$ cat src/rtl/fetch_controller.sv
// fetch_controller: sequential instruction fetch from a combinational
// instruction memory into a 2-entry {pc, instr} output buffer, with
// redirect, halt and sticky out-of-range fault handling.
//
// Output handshake: out_valid is high whenever the buffer holds at least one
// entry, and out_pc/out_instr then show the oldest entry. They stay unchanged
// until the consumer raises out_ready. An entry transfers on every rising edge
// where out_valid and out_ready are both 1. out_valid does not depend on
// out_ready.
module fetch_controller #(
  parameter logic [31:0] RESET_PC   = 32'h00000000,
  parameter int          IMEM_WORDS = 256
) (
  input  logic        clk,
  input  logic        reset,
  output logic [31:0] imem_addr,
  input  logic [31:0] imem_instr,
  input  logic        halt,
  input  logic        redirect_valid,
  input  logic [31:0] redirect_target,
  output logic        out_valid,
  input  logic        out_ready,
  output logic [31:0] out_instr,
  output logic [31:0] out_pc,
  output logic        fault,
  output logic [1:0]  dbg_state
);

  typedef enum logic [1:0] {
    RUN    = 2'd0,
    HALTED = 2'd1,
    FAULT  = 2'd2
  } state_t;

  // One past the last valid byte address. It is 33 bits wide so that a
  // memory covering the full 4 GiB space still compares correctly.
  localparam logic [32:0] ADDR_LIMIT = 33'(4 * IMEM_WORDS);

  state_t      state;
  state_t      state_nxt;
  logic [31:0] pc;
  logic [1:0]  count;
  logic [31:0] e0_pc;
  logic [31:0] e0_instr;
  logic [31:0] e1_pc;
  logic [31:0] e1_instr;

  logic        pop;
  logic        want_fetch;
  logic        in_range;
  logic        fetch;
  logic        fault_hit;

  // Fetch/pop qualification. A redirect suppresses both in its cycle.
  always_comb begin
    imem_addr  = pc & 32'hFFFF_FFFC;
    pop        = out_valid && out_ready && !redirect_valid;
    want_fetch = (state == RUN) && !redirect_valid && ((count != 2'd2) || pop);
    in_range   = ({1'b0, imem_addr} < ADDR_LIMIT);
    fetch      = want_fetch && in_range;
    fault_hit  = want_fetch && !in_range;
  end

  // Next-state logic. A redirect leaves the state alone, so halt is ignored
  // in that cycle and HALTED is not left.
  always_comb begin
    state_nxt = state;
    case (state)
      RUN: begin
        if (!redirect_valid) begin
          if (fault_hit) state_nxt = FAULT;
          else if (halt) state_nxt = HALTED;
        end
      end
      HALTED: begin
        if (!redirect_valid && !halt) state_nxt = RUN;
      end
      FAULT:   state_nxt = FAULT;
      default: state_nxt = RUN;
    endcase
  end

  // State register. FAULT is sticky until reset.
  always_ff @(posedge clk or posedge reset) begin
    if (reset) state <= RUN;
    else       state <= state_nxt;
  end

  // pc, buffer and occupancy. Entry 0 is always the oldest. A pop shifts
  // entry 1 down, and a push fills the first free slot after any pop.
  always_ff @(posedge clk or posedge reset) begin
    if (reset) begin
      pc       <= RESET_PC;
      count    <= 2'd0;
      e0_pc    <= 32'h0;
      e0_instr <= 32'h0;
      e1_pc    <= 32'h0;
      e1_instr <= 32'h0;
    end else if (redirect_valid) begin
      count <= 2'd0;
      pc    <= redirect_target & 32'hFFFF_FFFC;
    end else begin
      if (fetch) pc <= pc + 32'd4;
      case ({fetch, pop})
        2'b10: begin
          if (count == 2'd0) begin
            e0_pc    <= imem_addr;
            e0_instr <= imem_instr;
          end else begin
            e1_pc    <= imem_addr;
            e1_instr <= imem_instr;
          end
          count <= count + 2'd1;
        end
        2'b01: begin
          e0_pc    <= e1_pc;
          e0_instr <= e1_instr;
          count    <= count - 2'd1;
        end
        2'b11: begin
          if (count == 2'd1) begin
            e0_pc    <= imem_addr;
            e0_instr <= imem_instr;
          end else begin
            e0_pc    <= e1_pc;
            e0_instr <= e1_instr;
            e1_pc    <= imem_addr;
            e1_instr <= imem_instr;
          end
        end
        default: ;
      endcase
    end
  end

  // Registered outputs only. Nothing here depends combinationally on
  // out_ready.
  always_comb begin
    out_valid = (count != 2'd0);
    out_pc    = e0_pc;
    out_instr = e0_instr;
    fault     = (state == FAULT);
    dbg_state = state;
  end

endmodule

$ cat config.mk
export PLATFORM = ihp-sg13g2
export DESIGN_NAME = fetch_controller
export DESIGN_NICKNAME = d
export VERILOG_FILES = /design/src/rtl/fetch_controller.sv
export SDC_FILE = /design/constraint.sdc
export NUM_CORES = 1
export LEC_CHECK = 0
export BUFFER_PORTS_ARGS = -buffer_cell sg13g2_buf_2
export CAP_MARGIN = 30
export CORE_MARGIN = 17
export CORE_UTILIZATION = 33
export DETAILED_ROUTE_END_ITERATION = 10
export PLACE_DENSITY = 0.63
export SETUP_SLACK_MARGIN = 0.1
export SKIP_LAST_GASP = 1
export SLEW_MARGIN = 10
export SYNTH_ARGS = -nofsm -noshare
export SYNTH_HDL_FRONTEND = slang
export SYNTH_SLANG_ARGS = --single-unit
$ cat constraint.sdc
create_clock -name clk -period 4 [get_ports clk]
set_clock_uncertainty 0.1 [all_clocks]
set_input_delay 0 -clock clk [delete_from_list [all_inputs] [get_ports clk]]
set_output_delay 0 -clock clk [all_outputs]
set_load 0.005 [all_outputs]
$ cat ihp-sg13g2_excerpts/config.mk
# Excerpt of ihp-sg13g2/config.mk
# A value set with ?= is a default, which the design's own settings replace.
export DONT_USE_CELLS += \
sg13g2_lgcp_1 \
sg13g2_sighold \
sg13g2_slgcp_1 \
sg13g2_dfrbp_2
export CORE_MARGIN ?= 17.5
export PLACE_DENSITY ?= 0.65
export MIN_ROUTING_LAYER    ?= Metal2
export MAX_ROUTING_LAYER    ?= Metal5
$ cat ihp-sg13g2_excerpts/tech.lef
# Excerpt of ihp-sg13g2/lef/sg13g2_tech.lef
LAYER Metal1
  TYPE ROUTING ;
  DIRECTION HORIZONTAL ;
  PITCH 0.42 ;
  WIDTH 0.16 ;
END Metal1
LAYER Metal2
  TYPE ROUTING ;
  DIRECTION VERTICAL ;
  PITCH 0.48 ;
  WIDTH 0.20 ;
END Metal2
LAYER Metal3
  TYPE ROUTING ;
  DIRECTION HORIZONTAL ;
  PITCH 0.42 ;
  WIDTH 0.20 ;
END Metal3
LAYER Metal4
  TYPE ROUTING ;
  DIRECTION VERTICAL ;
  PITCH 0.48 ;
  WIDTH 0.20 ;
END Metal4
LAYER Metal5
  TYPE ROUTING ;
  DIRECTION HORIZONTAL ;
  PITCH 0.42 ;
  WIDTH 0.20 ;
END Metal5
# Excerpt of ihp-sg13g2/lef/sg13g2_stdcell.lef
SITE CoreSite
  CLASS CORE ;
  SIZE 0.48 BY 3.78 ;
END CoreSite
$ cat ihp-sg13g2_excerpts/setRC.tcl
# Excerpt of ihp-sg13g2/setRC.tcl
# kohm/um and pF/um, for estimates until the routed wires are extracted.
set_layer_rc -layer Metal2 -resistance 2.53519E-03 -capacitance 1.69121E-04
set_layer_rc -layer Metal3 -resistance 1.54329E-03 -capacitance 1.82832E-04
set_layer_rc -layer Metal4 -resistance 6.31424E-04 -capacitance 1.66454E-04
set_layer_rc -layer Metal5 -resistance 6.84051E-04 -capacitance 8.57431E-05
set_wire_rc -signal -resistance 2.07259E-03 -capacitance 1.73072E-04
set_wire_rc -clock -resistance 2.48603E-03 -capacitance 1.44812E-04
$ cat ihp-sg13g2_excerpts/cells.lib
/* Excerpt of the cell library that the flow read, with its values unchanged. It holds, for a
   selection of cell families, the type with the most instances after synthesis. It also covers part
   of the worst setup path after synthesis. Some of that path's arcs have their delay table, in
   full. Everything else is left out. */
/* ihp-sg13g2/lib/sg13g2_stdcell_typ_1p20V_25C.lib */
library (sg13g2_stdcell_typ_1p20V_25C) {
  delay_model : table_lookup;
  capacitive_load_unit (1,pf);
  leakage_power_unit : "1pW";
  time_unit : "1ns";
  voltage_unit : "1V";
  nom_temperature : 25;
  nom_voltage : 1.2;
  operating_conditions (sg13g2_stdcell_typ_1p20V_25C) {
    process : 1;
    temperature : 25;
    voltage : 1.2;
  }
  lu_table_template (TIMING_DELAY_7x7ds1) {
    variable_1 : input_net_transition;
    variable_2 : total_output_net_capacitance;
  }
  cell (sg13g2_buf_8) {
    area : 23.5872;
    pin (X) {
      direction : "output";
      function : "A";
      max_capacitance : 2.4;
      timing () {
        related_pin : "A";
        timing_sense : positive_unate;
        timing_type : combinational;
        cell_fall (TIMING_DELAY_7x7ds1) {
          index_1 ("0.0186, 0.0966, 0.174, 0.3294, 0.6408, 1.263, 2.5074");
          index_2 ("0.001, 0.1872, 0.312, 0.5184, 0.864, 1.44, 2.4");
          values ( \
            "0.0630408, 0.128584, 0.164302, 0.222447, 0.319423, 0.480942, 0.749679", \
            "0.100198, 0.166951, 0.202729, 0.260967, 0.357986, 0.519298, 0.787991", \
            "0.124937, 0.193854, 0.229647, 0.287936, 0.384826, 0.546217, 0.814808", \
            "0.160674, 0.234479, 0.270332, 0.328381, 0.425315, 0.58644, 0.855168", \
            "0.209615, 0.292884, 0.329405, 0.386781, 0.483137, 0.643491, 0.912004", \
            "0.270826, 0.368124, 0.405768, 0.465241, 0.5607, 0.720198, 0.98756", \
            "0.347584, 0.465706, 0.509064, 0.569767, 0.666411, 0.82741, 1.09411" \
          );
        }
      }
    }
    pin (A) {
      direction : "input";
      capacitance : 0.00856578;
    }
  }
  cell (sg13g2_dfrbpq_1) {
    area : 48.9888;
    cell_leakage_power : 510.516;
    pin (Q) {
      direction : "output";
      function : "IQ";
      max_capacitance : 0.3;
      timing () {
        related_pin : "CLK";
        timing_sense : non_unate;
        timing_type : rising_edge;
        cell_fall (TIMING_DELAY_7x7ds1) {
          index_1 ("0.0186, 0.0966, 0.174, 0.3294, 0.6408, 1.263, 2.5074");
          index_2 ("0.001, 0.0234, 0.039, 0.0648, 0.108, 0.18, 0.3");
          values ( \
            "0.154285, 0.209118, 0.243731, 0.300859, 0.396453, 0.555453, 0.820278", \
            "0.191894, 0.246853, 0.281603, 0.338701, 0.434144, 0.593605, 0.857955", \
            "0.217177, 0.272107, 0.306819, 0.363899, 0.459339, 0.618299, 0.883161", \
            "0.253708, 0.308658, 0.343414, 0.400468, 0.495945, 0.654813, 0.919667", \
            "0.304544, 0.359502, 0.394272, 0.451322, 0.546755, 0.705678, 0.97054", \
            "0.373717, 0.428682, 0.463415, 0.520528, 0.615938, 0.774976, 1.03977", \
            "0.460282, 0.51517, 0.549932, 0.607023, 0.702482, 0.861511, 1.12629" \
          );
        }
      }
    }
    pin (CLK) {
      direction : "input";
      capacitance : 0.00276968;
    }
    pin (D) {
      direction : "input";
      capacitance : 0.00141962;
    }
    pin (RESET_B) {
      direction : "input";
      capacitance : 0.00508666;
    }
    ff (IQ,IQN) {
      clear : "RESET_B'";
      clocked_on : "CLK";
      next_state : "D";
    }
  }
  cell (sg13g2_inv_1) {
    area : 5.4432;
    cell_leakage_power : 63.0032;
    pin (Y) {
      direction : "output";
      function : "!(A)";
      max_capacitance : 0.3;
    }
    pin (A) {
      direction : "input";
      capacitance : 0.00286745;
    }
  }
  cell (sg13g2_mux2_1) {
    area : 18.144;
    cell_leakage_power : 246.339;
    pin (X) {
      direction : "output";
      function : "(!S*A0)+(S*A1)";
      max_capacitance : 0.3;
    }
    pin (A0) {
      direction : "input";
      capacitance : 0.00278055;
    }
    pin (A1) {
      direction : "input";
      capacitance : 0.00288461;
    }
    pin (S) {
      direction : "input";
      capacitance : 0.00505031;
    }
  }
  cell (sg13g2_nor4_2) {
    area : 21.7728;
    pin (Y) {
      direction : "output";
      function : "!(A+B+C+D)";
      max_capacitance : 0.6;
      timing () {
        related_pin : "A";
        timing_sense : negative_unate;
        timing_type : combinational;
        cell_rise (TIMING_DELAY_7x7ds1) {
          index_1 ("0.0186, 0.0966, 0.174, 0.3294, 0.6408, 1.263, 2.5074");
          index_2 ("0.001, 0.0468, 0.078, 0.1296, 0.216, 0.36, 0.6");
          values ( \
            "0.111204, 0.386114, 0.570494, 0.875226, 1.38517, 2.23498, 3.65122", \
            "0.13666, 0.41212, 0.597162, 0.9026, 1.41326, 2.26325, 3.67965", \
            "0.153314, 0.431654, 0.616906, 0.92241, 1.43355, 2.28362, 3.69974", \
            "0.175937, 0.465974, 0.651832, 0.95763, 1.47227, 2.31937, 3.73643", \
            "0.202236, 0.523651, 0.715443, 1.02435, 1.53574, 2.3867, 3.80406", \
            "0.226634, 0.61119, 0.819002, 1.14323, 1.66535, 2.51877, 3.93516", \
            "0.251214, 0.738489, 0.981652, 1.3404, 1.89618, 2.77534, 4.20275" \
          );
        }
      }
    }
    pin (A) {
      direction : "input";
      capacitance : 0.00575888;
    }
    pin (B) {
      direction : "input";
      capacitance : 0.00571716;
    }
    pin (C) {
      direction : "input";
      capacitance : 0.00567206;
    }
    pin (D) {
      direction : "input";
      capacitance : 0.00553397;
    }
  }
}
### Use of the excerpt's cells after synthesis

Cells by type
* dfrbpq_1: number 158, area of all instances 7740.2 um2
* inv_1: number 102, area of all instances 555.2 um2
* mux2_1: number 62, area of all instances 1124.9 um2
* buf_8: number 8, area of all instances 188.7 um2
* nor4_2: number 4, area of all instances 87.1 um2
* other types (28): number 286, area of all instances 2752.1 um2
* total: number 620, area of all instances 12448.3 um2

### Slew, load and delay along the worst setup path after synthesis

OpenSTA, ideal clock, no wires.

* path type: register -> register
* clock arrival at the launching flip-flop: 0.0000 ns

Arcs
* dfrbpq_1: pins CLK -> Q, edges rise -> fall, slew at the input 0.0000 ns, load 0.0136 pF, cell delay 0.1760 ns
* nor4_2: pins A -> Y, edges fall -> rise, slew at the input 0.0505 ns, load 0.0026 pF, cell delay 0.1309 ns
* and4_1: pins D -> X, edges rise -> rise, slew at the input 0.0870 ns, load 0.0027 pF, cell delay 0.1703 ns
* buf_2: pins A -> X, edges rise -> rise, slew at the input 0.0382 ns, load 0.0141 pF, cell delay 0.0857 ns
* and3_1: pins A -> X, edges rise -> rise, slew at the input 0.0412 ns, load 0.0039 pF, cell delay 0.1088 ns
* buf_4: pins A -> X, edges rise -> rise, slew at the input 0.0360 ns, load 0.0162 pF, cell delay 0.0926 ns
* o21ai_1: pins A1 -> Y, edges rise -> fall, slew at the input 0.0342 ns, load 0.0036 pF, cell delay 0.0627 ns
* buf_4: pins A -> X, edges fall -> fall, slew at the input 0.0452 ns, load 0.0312 pF, cell delay 0.0962 ns
* buf_8: pins A -> X, edges fall -> fall, slew at the input 0.0391 ns, load 0.0295 pF, cell delay 0.0829 ns
* a221oi_1: pins A2 -> Y, edges fall -> rise, slew at the input 0.0272 ns, load 0.0014 pF, cell delay 0.1256 ns

* data arrival time: 1.1318 ns
* data required time: 3.7622 ns
* path slack: 2.6304 ns

==> impl_summary.txt <==
----------------------------------------------------
[Timing]
  Fin. max-slew vios ... 0
  Final critical delay including setup and external delays ... between 2000 and 2500 ps
  Headroom to the max-slew limit ... 0.784
  Final worst path period share ... 0.533
  Fmax ... between 400 and 500 MHz
  Final sum of negative setup slack ... 0 ps
  Number of max-fanout violations in the final report ... 1
  Unrepaired setup endpoints after global routing ... false
  Worst Hold Margin ... 82.8 ps
  Final hold vios ... 0
  Final critical-path setup slack ... 1870 ps
  Worst Max-Slew Pin Slew ... roughly 540 ps
  Setup-failing EPs final ... 0

[Hold path]
  Hold path start ... out_ready
  Type of the most critical hold path ... input pin to flop

[Setup path]
  CP Capture Point ... out_instr[29]
  Crit. End Element ... flop
  Crit Path Max Fanout ... 8
  Kind of start point of the critical path ... flop
  Class of the most critical setup path ... flop to flop
  Worst r2r dst ... out_instr[29]
  Required time worst endpoint ... a little over 4000 ps
  CP Data Arrival Time ... 2260 ps
  Beginning of the critical path ... count[1]
  Internal reg-to-reg setup slack ... ~1900 ps
  R2R cell count ... 8
  Source of the worst register-to-register timing path ... count[1]

[CTS]
  Clock tree from TritonCTS ... done
  Postcts setup bufs ... 0
  Number of buffers inserted during clock tree synthesis ... 49
  Clock slew at the register clock pins of the worst setup and hold paths ... about 30 ps
  Num Clock Sinks ... 158
  Clk root buf ... buf_8
  Clock latency at the later pin of the worst-skew pair ... 360 ps
  Clock Path Buffers ... 3
  Total number of H-tree levels ... 5

[GRT]
  Largest net degree at the start of global routing ... 17
  Total Routing Usage GR ... 0.0662
  Initial antenna violation count ... 0
  First-pass GRT wire length ... 40000 microns
  Total gr overflow ... 0
  Vias in the first global route ... about 5800

[Route]
  Via Count ... about 5200
  Metal3 Wirelength ... 11000 microns
  Detailed-route vias per instance ... between 5 and 6
  Total Wirelength ... between 20000 and 30000 microns
  Count of routing violations after the opening detailed-route iteration ... approximately 260
  Drt wl/cell ... between 20 and 30 microns
  Antenna viol nets, final ... 0
  DRC ... 0
  Number of detailed-routing iterations run before antenna repair ... 4
  Metal4 Routed Length ... around 320 microns
  Routed length on Metal2 ... around 14000 microns

[Cells and area]
  Final non-filler cell total ... roughly 940
  Area delta synth->final ... 34.1%
  Share of cells above drive strength 1 ... 0.235
  Number of nets in the layout ... between 1000 and 1500
  Most frequent cells in the layout ... 162 x buf_2, 158 x dfrbpq_1, 104 x inv_1, 78 x dlygate4sd3_1, 70 x buf_1
  Count of filler cells inserted in the layout ... 2073
  Number of antenna cells inserted ... 0
  Commonest non-fill, non-tap cell in the layout ... buf_2

[Floorplan]
  Core region area ... about 37000 sq um
  Initial core utilization ... 0.340
  Core Rows ... 50
  DIE HEIGHT ... approximately 230 microns
  Boundary Pins ... ~170
  Die Width ... around 230 microns
  Area of the die ... roughly 52000 sq um
  # Taps ... 0

[Placement]
  Port bufs ... between 150 and 200
  Count of placed standard cells including taps ... 808
  Worst-case setup slack after placement ... approximately 1900 ps
  RD Place Congestion ... 0.513
  HPWL after detailed placement ... approximately 18000 microns

[Synth]
  Number of library cell types mapped by synthesis ... 33
  Sequential-to-total area share from yosys stat ... 0.622
  Netlist area before placement ... roughly 12000 sq um
  Register bit count reported by yosys ... between 150 and 200
  Most used flip-flop cell after synthesis ... dfrbpq_1
  Post-Syn Area per Cell ... 20.1 sq um
  Number of warnings printed during yosys synthesis ... 1
  Syn Inst Count ... 620

[Power and ir drop]
  Power per cell area ... 248 nW/um^2
  Leak ... 1390 nW
  VDD IR-drop max ... 0.00385 V

[Flow run]
  Max-cap violations ... 0

[Outcome]
  Run status ... finished, violations left
  Failing checks ... fanout limit

----------------------------------------------------
## report_power, final
part           internal, W  total (W)  switching, W
sequential         0.00214    0.00217     0.0000331
combinational     0.000148   0.000252      0.000103
clock              0.00119    0.00171      0.000525
## how the worst min path moves through the flow
stage | depth (start not counted) | endpoint
2_1_floorplan | 1 | count[1]
4_1_cts | 3 | pc[28]
5_1_grt | 3 | count[1]
6_report | 3 | count[1]
3_5_place_dp | 3 | pc[2]
3_3_place_gp | 3 | pc[2]
## synth_stat cells (all sizes together) (2+ instances only)
cell	count	area [sq um]
a21oi	5	56.2
and4	2	29.0
nor2	63	464
inv	102	555
xnor2	3	43.5
o21ai	40	363
and3	3	38.1
mux2	62	1120
nand4	2	21.8
nand2	35	258
a221oi	42	610
nand3b	3	38.1
and2	3	27.2
or2	2	18.1
a21o	2	25.4
nor3	9	81.6
nor4	5	98.0
buf	47	544
a22oi	8	86.8
nand3	7	63.5
dfrbpq	158	7740
nand2b	9	81.6
nor2b	5	45.4
## critical path, stage by stage, from the launching register on
cell,delay [ps]
dfrbpq_1,270
nor2b_1,210
a21oi_2,110
and3_1,160
o21ai_1,350
buf_1,220
buf_1,210
buf_1,230
a221oi_1,130
## state kept, by name, indices dropped and copies added, names as in the netlist
name / flops
e1_instr: 32
out_instr: 32
e1_pc: 30
out_pc: 30
pc: 30
count: 2
dbg_state: 2
## cells by family after synthesis
family | after synthesis | share of synthesized area
AO/OA/AOI/OAI | 97 | 0.0917
XOR/XNOR | 3 | 0.00350
buffers and inverters | 149 | 0.0883
flip-flops | 158 | 0.622
multiplexers | 62 | 0.0904
other | 1 | 0.000583
AND/OR/NAND/NOR | 150 | 0.104
## layout make-up
type	count	area, sq um	share of cell area
Clock inverter	2	10.9	0.000652
Timing Repair Buffer	310	3250	0.195
Clock buffer	49	1500	0.0901
Tie cell	4	29.0	0.00174
Inverter	102	555	0.0333
Multi-Input combinational cell	312	3600	0.216
Sequential cell	158	7740	0.464
## routing by layer
layer / share of wire / GRT usage
Metal2: 0.56 / 0.167
Metal3: 0.43 / 0.103
Metal4: 0.012 / 0.00134
Metal5: 0 / 0
## what timing repair did
action | in CTS | in global routing
endpoints found under the setup margin | 0 | 0
hold buffers | 78 | 0
gates resized for setup | 0 | 0
endpoints found under the hold margin | 100 | 0
## metrics by stage
| stage | total power (W) | utilization | cell area [sq um] |
|---|---|---|---|
| finish | 0.00414 | 0.455 | 16700 |
| global placement | 0.00238 | 0.379 | 13900 |
| global route | 0.00427 | 0.455 | 16700 |
| CTS | 0.00417 | 0.455 | 16700 |
| detailed placement | 0.00239 | 0.379 | 13900 |
| floorplan | 0.00228 | - | 12500 |
Note: power is estimated with default switching activity, not from simulation.
